===== src/rtl/lstm_pkg.sv =====
// Shared definitions for the time-multiplexed LSTM layer: gate indices, FSM
// states and the fixed-point narrowing/activation helpers.
package lstm_pkg;

  localparam logic [1:0] GATE_I = 2'd0;
  localparam logic [1:0] GATE_F = 2'd1;
  localparam logic [1:0] GATE_G = 2'd2;
  localparam logic [1:0] GATE_O = 2'd3;

  typedef enum logic [2:0] {IDLE, MAC, ACT, UPD_C, UPD_H, OUT} state_t;

  // Arithmetic shift by frac, then saturate into the signed width range.
  function automatic longint sat_narrow(input longint v, input int width, input int frac);
    longint s, mx;
    s  = v >>> frac;
    mx = (longint'(1) <<< (width - 1)) - 1;
    if (s > mx) return mx;
    if (s < -mx - 1) return -mx - 1;
    return s;
  endfunction

  function automatic longint hard_sigmoid(input longint z, input int frac);
    longint one, s;
    one = longint'(1) <<< frac;
    s   = (z >>> 2) + (one >>> 1);
    if (s > one) return one;
    if (s < 0) return 0;
    return s;
  endfunction

  function automatic longint hard_tanh(input longint z, input int frac);
    longint one;
    one = longint'(1) <<< frac;
    if (z > one) return one;
    if (z < -one) return -one;
    return z;
  endfunction

endpackage


===== src/rtl/lstm_mac.sv =====
// Shared multiply-accumulate: load starts a gate sum with bias plus one
// product, acc_en adds further products, nar is the narrowed running sum.
module lstm_mac import lstm_pkg::*; #(
  parameter int WIDTH = 16,
  parameter int FRAC  = 12,
  parameter int AW    = 35
)(
  input  logic                 clk,
  input  logic                 rst,
  input  logic                 load,
  input  logic                 acc_en,
  input  logic [WIDTH-1:0]     a,
  input  logic [WIDTH-1:0]     b,
  input  logic [WIDTH-1:0]     bias,
  output logic signed [AW-1:0] acc,
  output logic [WIDTH-1:0]     nar
);

  logic signed [2*WIDTH-1:0] prod;

  assign prod = $signed(a) * $signed(b);
  assign nar  = WIDTH'(sat_narrow(longint'(acc), WIDTH, FRAC));

  // Bias is a Q(FRAC) word; products are Q(2*FRAC), so align the bias first.
  always_ff @(posedge clk) begin
    if (!rst)        acc <= '0;
    else if (load)   acc <= AW'(prod) + (AW'($signed(bias)) <<< FRAC);
    else if (acc_en) acc <= acc + AW'(prod);
  end

endmodule


===== src/rtl/lstm_layer_tm.sv =====
// Time-multiplexed LSTM layer: UNITS cells share one MAC, recurrent h/c state
// persists across samples and reloads from h_init/c_init at sequence start.
module lstm_layer_tm import lstm_pkg::*; #(
  parameter int WIDTH = 16,
  parameter int FRAC  = 12,
  parameter int UNITS = 4
)(
  input  logic                                         clk,
  input  logic                                         rst,
  input  logic [UNITS-1:0][3:0][WIDTH-1:0]             weight_x,
  input  logic [UNITS-1:0][3:0][UNITS-1:0][WIDTH-1:0]  weight_h,
  input  logic [UNITS-1:0][3:0][WIDTH-1:0]             bias,
  input  logic [UNITS-1:0][WIDTH-1:0]                  h_init,
  input  logic [UNITS-1:0][WIDTH-1:0]                  c_init,
  input  logic [WIDTH-1:0]                             x_in,
  input  logic                                         x_last,
  input  logic                                         x_valid,
  output logic                                         x_ready,
  output logic [UNITS-1:0][WIDTH-1:0]                  y_out,
  output logic [UNITS-1:0][WIDTH-1:0]                  C_out,
  output logic                                         y_valid,
  input  logic                                         y_ready
);

  localparam int AW = 2*WIDTH + $clog2(UNITS+2);
  localparam int UW = (UNITS > 1) ? $clog2(UNITS) : 1;
  localparam int KW = $clog2(UNITS+1);
  localparam logic [UW-1:0] ULAST = UW'(UNITS-1);
  localparam logic [KW-1:0] KLAST = KW'(UNITS);

  state_t state, nxt;
  logic [UW-1:0] u, kidx;
  logic [KW-1:0] k;
  logic [1:0]    g;
  logic [WIDTH-1:0] x_reg;
  logic xl_reg, seq_start;
  logic [UNITS-1:0][WIDTH-1:0] h_st, c_st, h_sh, c_sh;
  logic [2:0][WIDTH-1:0] zg;
  logic [WIDTH-1:0] a_i, a_f, a_g, a_o, c_upd, h_upd;

  logic mac_load, mac_acc;
  logic [WIDTH-1:0] ma, mb, mbias, mac_nar;
  logic signed [AW-1:0] mac_acc_q;

  lstm_mac #(.WIDTH(WIDTH), .FRAC(FRAC), .AW(AW)) u_mac (
    .clk(clk), .rst(rst), .load(mac_load), .acc_en(mac_acc),
    .a(ma), .b(mb), .bias(mbias), .acc(mac_acc_q), .nar(mac_nar)
  );

  assign kidx    = UW'(k - KW'(1));
  assign x_ready = rst && (state == IDLE);

  // Cell update datapath; c_sh[u] is written in UPD_C and read back in UPD_H.
  assign c_upd = WIDTH'(sat_narrow(longint'($signed(a_f)) * longint'($signed(c_st[u]))
                                 + longint'($signed(a_i)) * longint'($signed(a_g)), WIDTH, FRAC));
  assign h_upd = WIDTH'(sat_narrow(longint'($signed(a_o))
                                 * hard_tanh(longint'($signed(c_sh[u])), FRAC), WIDTH, FRAC));

  always_comb begin
    nxt      = state;
    mac_load = 1'b0;
    mac_acc  = 1'b0;
    ma       = weight_x[u][g];
    mb       = x_reg;
    mbias    = bias[u][g];
    case (state)
      IDLE:  if (x_valid) nxt = MAC;
      MAC: begin
        if (k == '0) mac_load = 1'b1;
        else begin
          mac_acc = 1'b1;
          ma      = weight_h[u][g][kidx];
          mb      = h_st[kidx];
        end
        if (k == KLAST && g == GATE_O) nxt = ACT;
      end
      ACT:   nxt = UPD_C;
      UPD_C: nxt = UPD_H;
      UPD_H: nxt = (u == ULAST) ? OUT : MAC;
      OUT:   if (y_valid && y_ready) nxt = IDLE;
      default: nxt = IDLE;
    endcase
  end

  always_ff @(posedge clk) begin
    if (!rst) begin
      state     <= IDLE;
      seq_start <= 1'b1;
      u         <= '0;
      k         <= '0;
      g         <= '0;
      x_reg     <= '0;
      xl_reg    <= 1'b0;
      h_st      <= '0;
      c_st      <= '0;
      h_sh      <= '0;
      c_sh      <= '0;
      zg        <= '0;
      a_i       <= '0;
      a_f       <= '0;
      a_g       <= '0;
      a_o       <= '0;
      y_valid   <= 1'b0;
      y_out     <= '0;
      C_out     <= '0;
    end else begin
      state <= nxt;
      case (state)
        IDLE: if (x_valid) begin
          x_reg  <= x_in;
          xl_reg <= x_last;
          u      <= '0;
          k      <= '0;
          g      <= '0;
          if (seq_start) begin
            h_st      <= h_init;
            c_st      <= c_init;
            seq_start <= 1'b0;
          end
        end
        MAC: begin
          // The previous gate's sum is still in the accumulator on the load cycle.
          if (k == '0 && g != GATE_I) zg[g - 2'd1] <= mac_nar;
          if (k == KLAST) begin
            k <= '0;
            g <= g + 2'd1;
          end else k <= k + KW'(1);
        end
        ACT: begin
          a_i <= WIDTH'(hard_sigmoid(longint'($signed(zg[GATE_I])), FRAC));
          a_f <= WIDTH'(hard_sigmoid(longint'($signed(zg[GATE_F])), FRAC));
          a_g <= WIDTH'(hard_tanh(longint'($signed(zg[GATE_G])), FRAC));
          a_o <= WIDTH'(hard_sigmoid(longint'($signed(mac_nar)), FRAC));
        end
        UPD_C: c_sh[u] <= c_upd;
        UPD_H: begin
          h_sh[u] <= h_upd;
          if (u != ULAST) u <= u + UW'(1);
        end
        OUT: begin
          // Output registers load on the first OUT cycle and hold until accepted.
          if (!y_valid) begin
            y_valid <= 1'b1;
            y_out   <= h_sh;
            C_out   <= c_sh;
          end else if (y_ready) begin
            y_valid   <= 1'b0;
            h_st      <= h_sh;
            c_st      <= c_sh;
            seq_start <= xl_reg;
          end
        end
        default: ;
      endcase
    end
  end

endmodule


===== config.mk =====
export PLATFORM = ihp-sg13g2
export DESIGN_NAME = lstm_layer_tm
export DESIGN_NICKNAME = d
export VERILOG_FILES = /design/src/rtl/lstm_pkg.sv /design/src/rtl/lstm_mac.sv /design/src/rtl/lstm_layer_tm.sv
export SDC_FILE = /design/constraint.sdc
export NUM_CORES = 2
export LEC_CHECK = 0
export BUFFER_PORTS_ARGS = -buffer_cell sg13g2_buf_2
export CORE_MARGIN = 20
export CORE_UTILIZATION = 30
export DETAILED_ROUTE_END_ITERATION = 10
export PLACE_DENSITY_LB_ADDON = 0.1
export RECOVER_POWER = 25
export SYNTH_ARGS = -nofsm -noshare
export SYNTH_HDL_FRONTEND = slang
export SYNTH_SLANG_ARGS = --single-unit
export TNS_END_PERCENT = 100

===== constraint.sdc =====
create_clock -name clk -period 7 [get_ports clk]
set_input_delay 0.7 -clock clk [delete_from_list [all_inputs] [get_ports clk]]
set_output_delay 0.7 -clock clk [all_outputs]
set_load 0.02 [all_outputs]

==> run_results.csv <==
group,metric,value,unit
setup_path,crit_buf_inv,35,
logic_synthesis,synth_ff_type,"dfrbpq_1",
floorplanning,num_tap_cells,0,
drt,route.detailed.drc,0,
setup_path,max_stage_delay,0.26,ns
setup_path,cp_common_cell,"buf_1",
setup_path,crit_fanout,8,
logic_synthesis,synthCells,12140,
min_path,hold_path.class,"reg2reg",
cts,clk_path_buf_depth,3,
setup_path,startpoint_type,"register",
cts,tritoncts,"built",
logic_synthesis,ys_warn_count,1,
global_routing,grt_overflow,0,
pwr,leakagePower,20.47,uW
global_routing,grt_pass1_wl,950300,um
final_layout,final_cell_mix,"buf_1 (2,800), buf_2 (2,014), nand2_1 (1,836)",
sta,fin_crit_sh,107.9,%
final_layout,syn2layout_area_growth,25.68,%
final_layout,fin_nets,18100,
min_path,hold_depth,2,
final_layout,fin_util,37.94,%
logic_synthesis,yosysSeqAreaShare,17.17,%
cts,cts.htree.levels,4,
setup_path,r2r_slack,-0.55,ns
logic_synthesis,synth_compound_area_share,17.75,%
floorplanning,io_pins,1815,
drt,wl_per_cell,44.20,um
sta,finalWorstSetupSlack,-0.5540,ns
sta,drv_fanout,2,
sta,hold_viol_final,0,
logic_synthesis,syn_area,153200,sq um
setup_path,setup.worst_path.end_class,"register",
global_routing,grt_pass1_vias,99870,
sta,slew_headroom,46.04,%
cts,cts.sinks,537,
setup_path,rr_endpoint,"u_mac.acc[19]",
placed_design,pre_cts_ws,-1.005,ns
logic_synthesis,synthMuxAreaShare,11.98,%
drt,via_per_inst,6.193,
final_layout,final_layout_size_suffix_gt1_share,16.19,%
min_path,min_from,"xl_reg",
cts,numCtsBuffers,85,
placed_design,dp_hpwl,649300,um
sta,period_minus_slack,7.554,ns
setup_path,slowest_stage,"mux4_1",
sta,tightest_slew,1.353,ns
cts,insertion_delay,0.39,ns
logic_synthesis,synth_simple_gate_area_share,25.30,%
drt,drtIter0Drc,7776,
sta,finalSetupViolCount,25,
logic_synthesis,synth_seq_cells,537,
drt,wl,728300,um
floorplanning,num_rows,188,
pwr,ir_worst_vdd,9.433,mV
placed_design,portBuffers,1814,
sta,skew,0.04000,ns
floorplanning,core-area,507600,sq um
min_path,worstHoldEndpoint,"xl_reg",
drt,first_pass_iters,5,
sta,final_max_slew_viol_count,0,
floorplanning,die_area,569500,sq um
placed_design,gp_congestion,0.9336,
final_layout,final_common_cell,"buf_1",
floorplanning,start_util,30.18,%
sta,rsz0062_at_grt,"yes",
logic_synthesis,yosys.area_share.xor_xnor,16.04,%
setup_path,crit_family,"buffers and inverters",
run_status,failed_checks,"max-fanout violations, negative setup slack",
drt,antenna_left,0,
cts,clkTransAtPathRegs,0.03,ns
sta,hold_slack,0.3024,ns
setup_path,arrival,7.81,ns
sta,fmax,132.4,MHz
job,max_cap_violations,0,
logic_synthesis,synth.distinct_cells,42,
pwr,power_density,94.92,nW/um^2
cts,cts_root_buffer,"buf_16",
setup_path,reg2reg_from,"u[1]",
drt,vias,102000,
setup_path,required,7.25,ns
logic_synthesis,syn_avg_cell_area,12.62,sq um
cts,cts_hold_buffers,0,
global_routing,grt_max_degree,17,
global_routing,grt_use_total,15.66,%
floorplanning,die_h,754.6,um
run_status,status,"finished with violations",
setup_path,path_class,"reg2reg",
floorplanning,die_w,754.6,um
setup_path,rr_worst_depth,67,
logic_synthesis,synth_comb_area_leader,"simple AND/OR/NAND/NOR gates",
global_routing,antenna_found_initial,91,
==> where the power goes <==
group	switching, uW	total, uW	internal (uW)
clock network	1120	3160	2020
registers	179	4670	4490
logic	5740	10400	4710
total	7040	18300	11200
==> what timing repair did <==
action,CTS,global route
pin swaps,152,310
resized for setup,128,224
setup buffers,278,193
setup endpoints to repair,89,101
==> stage by stage <==
stage,cell area (sq um),cells,setup TNS [ns],power (uW)
floorplan,157100,12680,0,10920
global placement,182700,15920,-25.23,13930
detailed placement,182800,15920,-49.43,13960
CTS,190100,16300,-1.145,17700
global route,192500,16460,-45.00,19410
finish,192500,16480,-4.698,18280
==> layout make-up <==
| cell class | instances | area [sq um] |
|---|---|---|
| Timing Repair Buffer | 5153 | 46310 |
| Sequential cell | 537 | 26310 |
| Fill cell | 34140 | 315000 |
| Clock inverter | 1 | 10.89 |
| Antenna cell | 46 | 250.4 |
| Tie cell | 537 | 3897 |
| Multi-Input combinational cell | 9779 | 109600 |
| Clock buffer | 98 | 4424 |
| Inverter | 325 | 1784 |
==> synthesized netlist by cell type (257+ instances only) <==
cell type / count / area (sq um)
nor2_1: 1234 / 8956
nand2_1: 1851 / 13430
nand3_1: 354 / 3211
dfrbpq_1: 537 / 26310
inv_1: 320 / 1742
buf_1: 1005 / 7294
a21oi_1: 836 / 7584
mux4_1: 387 / 14750
nand2b_1: 257 / 2332
xnor2_1: 1264 / 18350
o21ai_1: 1246 / 11300
xor2_1: 429 / 6227
a21o_1: 312 / 3963
==> worst register-to-register path: cells and delay by family, from the launching register on <==
family          cells  stage delay (ns)
compound gates     16             2.13
xor+xnor            2             0.28
buf+inv            35             2.89
simple gates       11             1.37
flops               1             0.21
mux                 3             0.56
==> metal layers <==
metal / track usage [%] / wire length (um) / vias to the layer above
Metal5: 1.047 / 15710 / -
Metal4: 1.791 / 46750 / 307
Metal3: 28.36 / 355400 / 4049
Metal2: 31.64 / 310500 / 48160
Metal1: - / - / 49520
==> cell families (layout without fill, tap and decap cells) <==
| group | Yosys count | after routing |
|---|---|---|
| compound gates | 2754 | 2754 |
| other cells | 1 | 583 |
| buf+inv | 1823 | 5577 |
| mux | 586 | 586 |
| flops | 537 | 537 |
| simple gates | 4746 | 4746 |
| xor+xnor | 1693 | 1693 |
==> worst max path at each step <==
stage	startpoint	to	slack [ns]	cells past startpoint
after global routing	u[1]	u_mac.acc[19]	-1.00	68
after CTS	u[0]	u_mac.acc[34]	-0.14	59
final	u[1]	u_mac.acc[19]	-0.55	67
after floorplan	weight_h[772]	u_mac.acc[34]	0.01	60
after detailed placement	u[0]	u_mac.acc[34]	-1.01	52
after global placement	weight_h[992]	u_mac.acc[34]	-0.55	50
No activity file was read; power rests on OpenSTA's default activity.
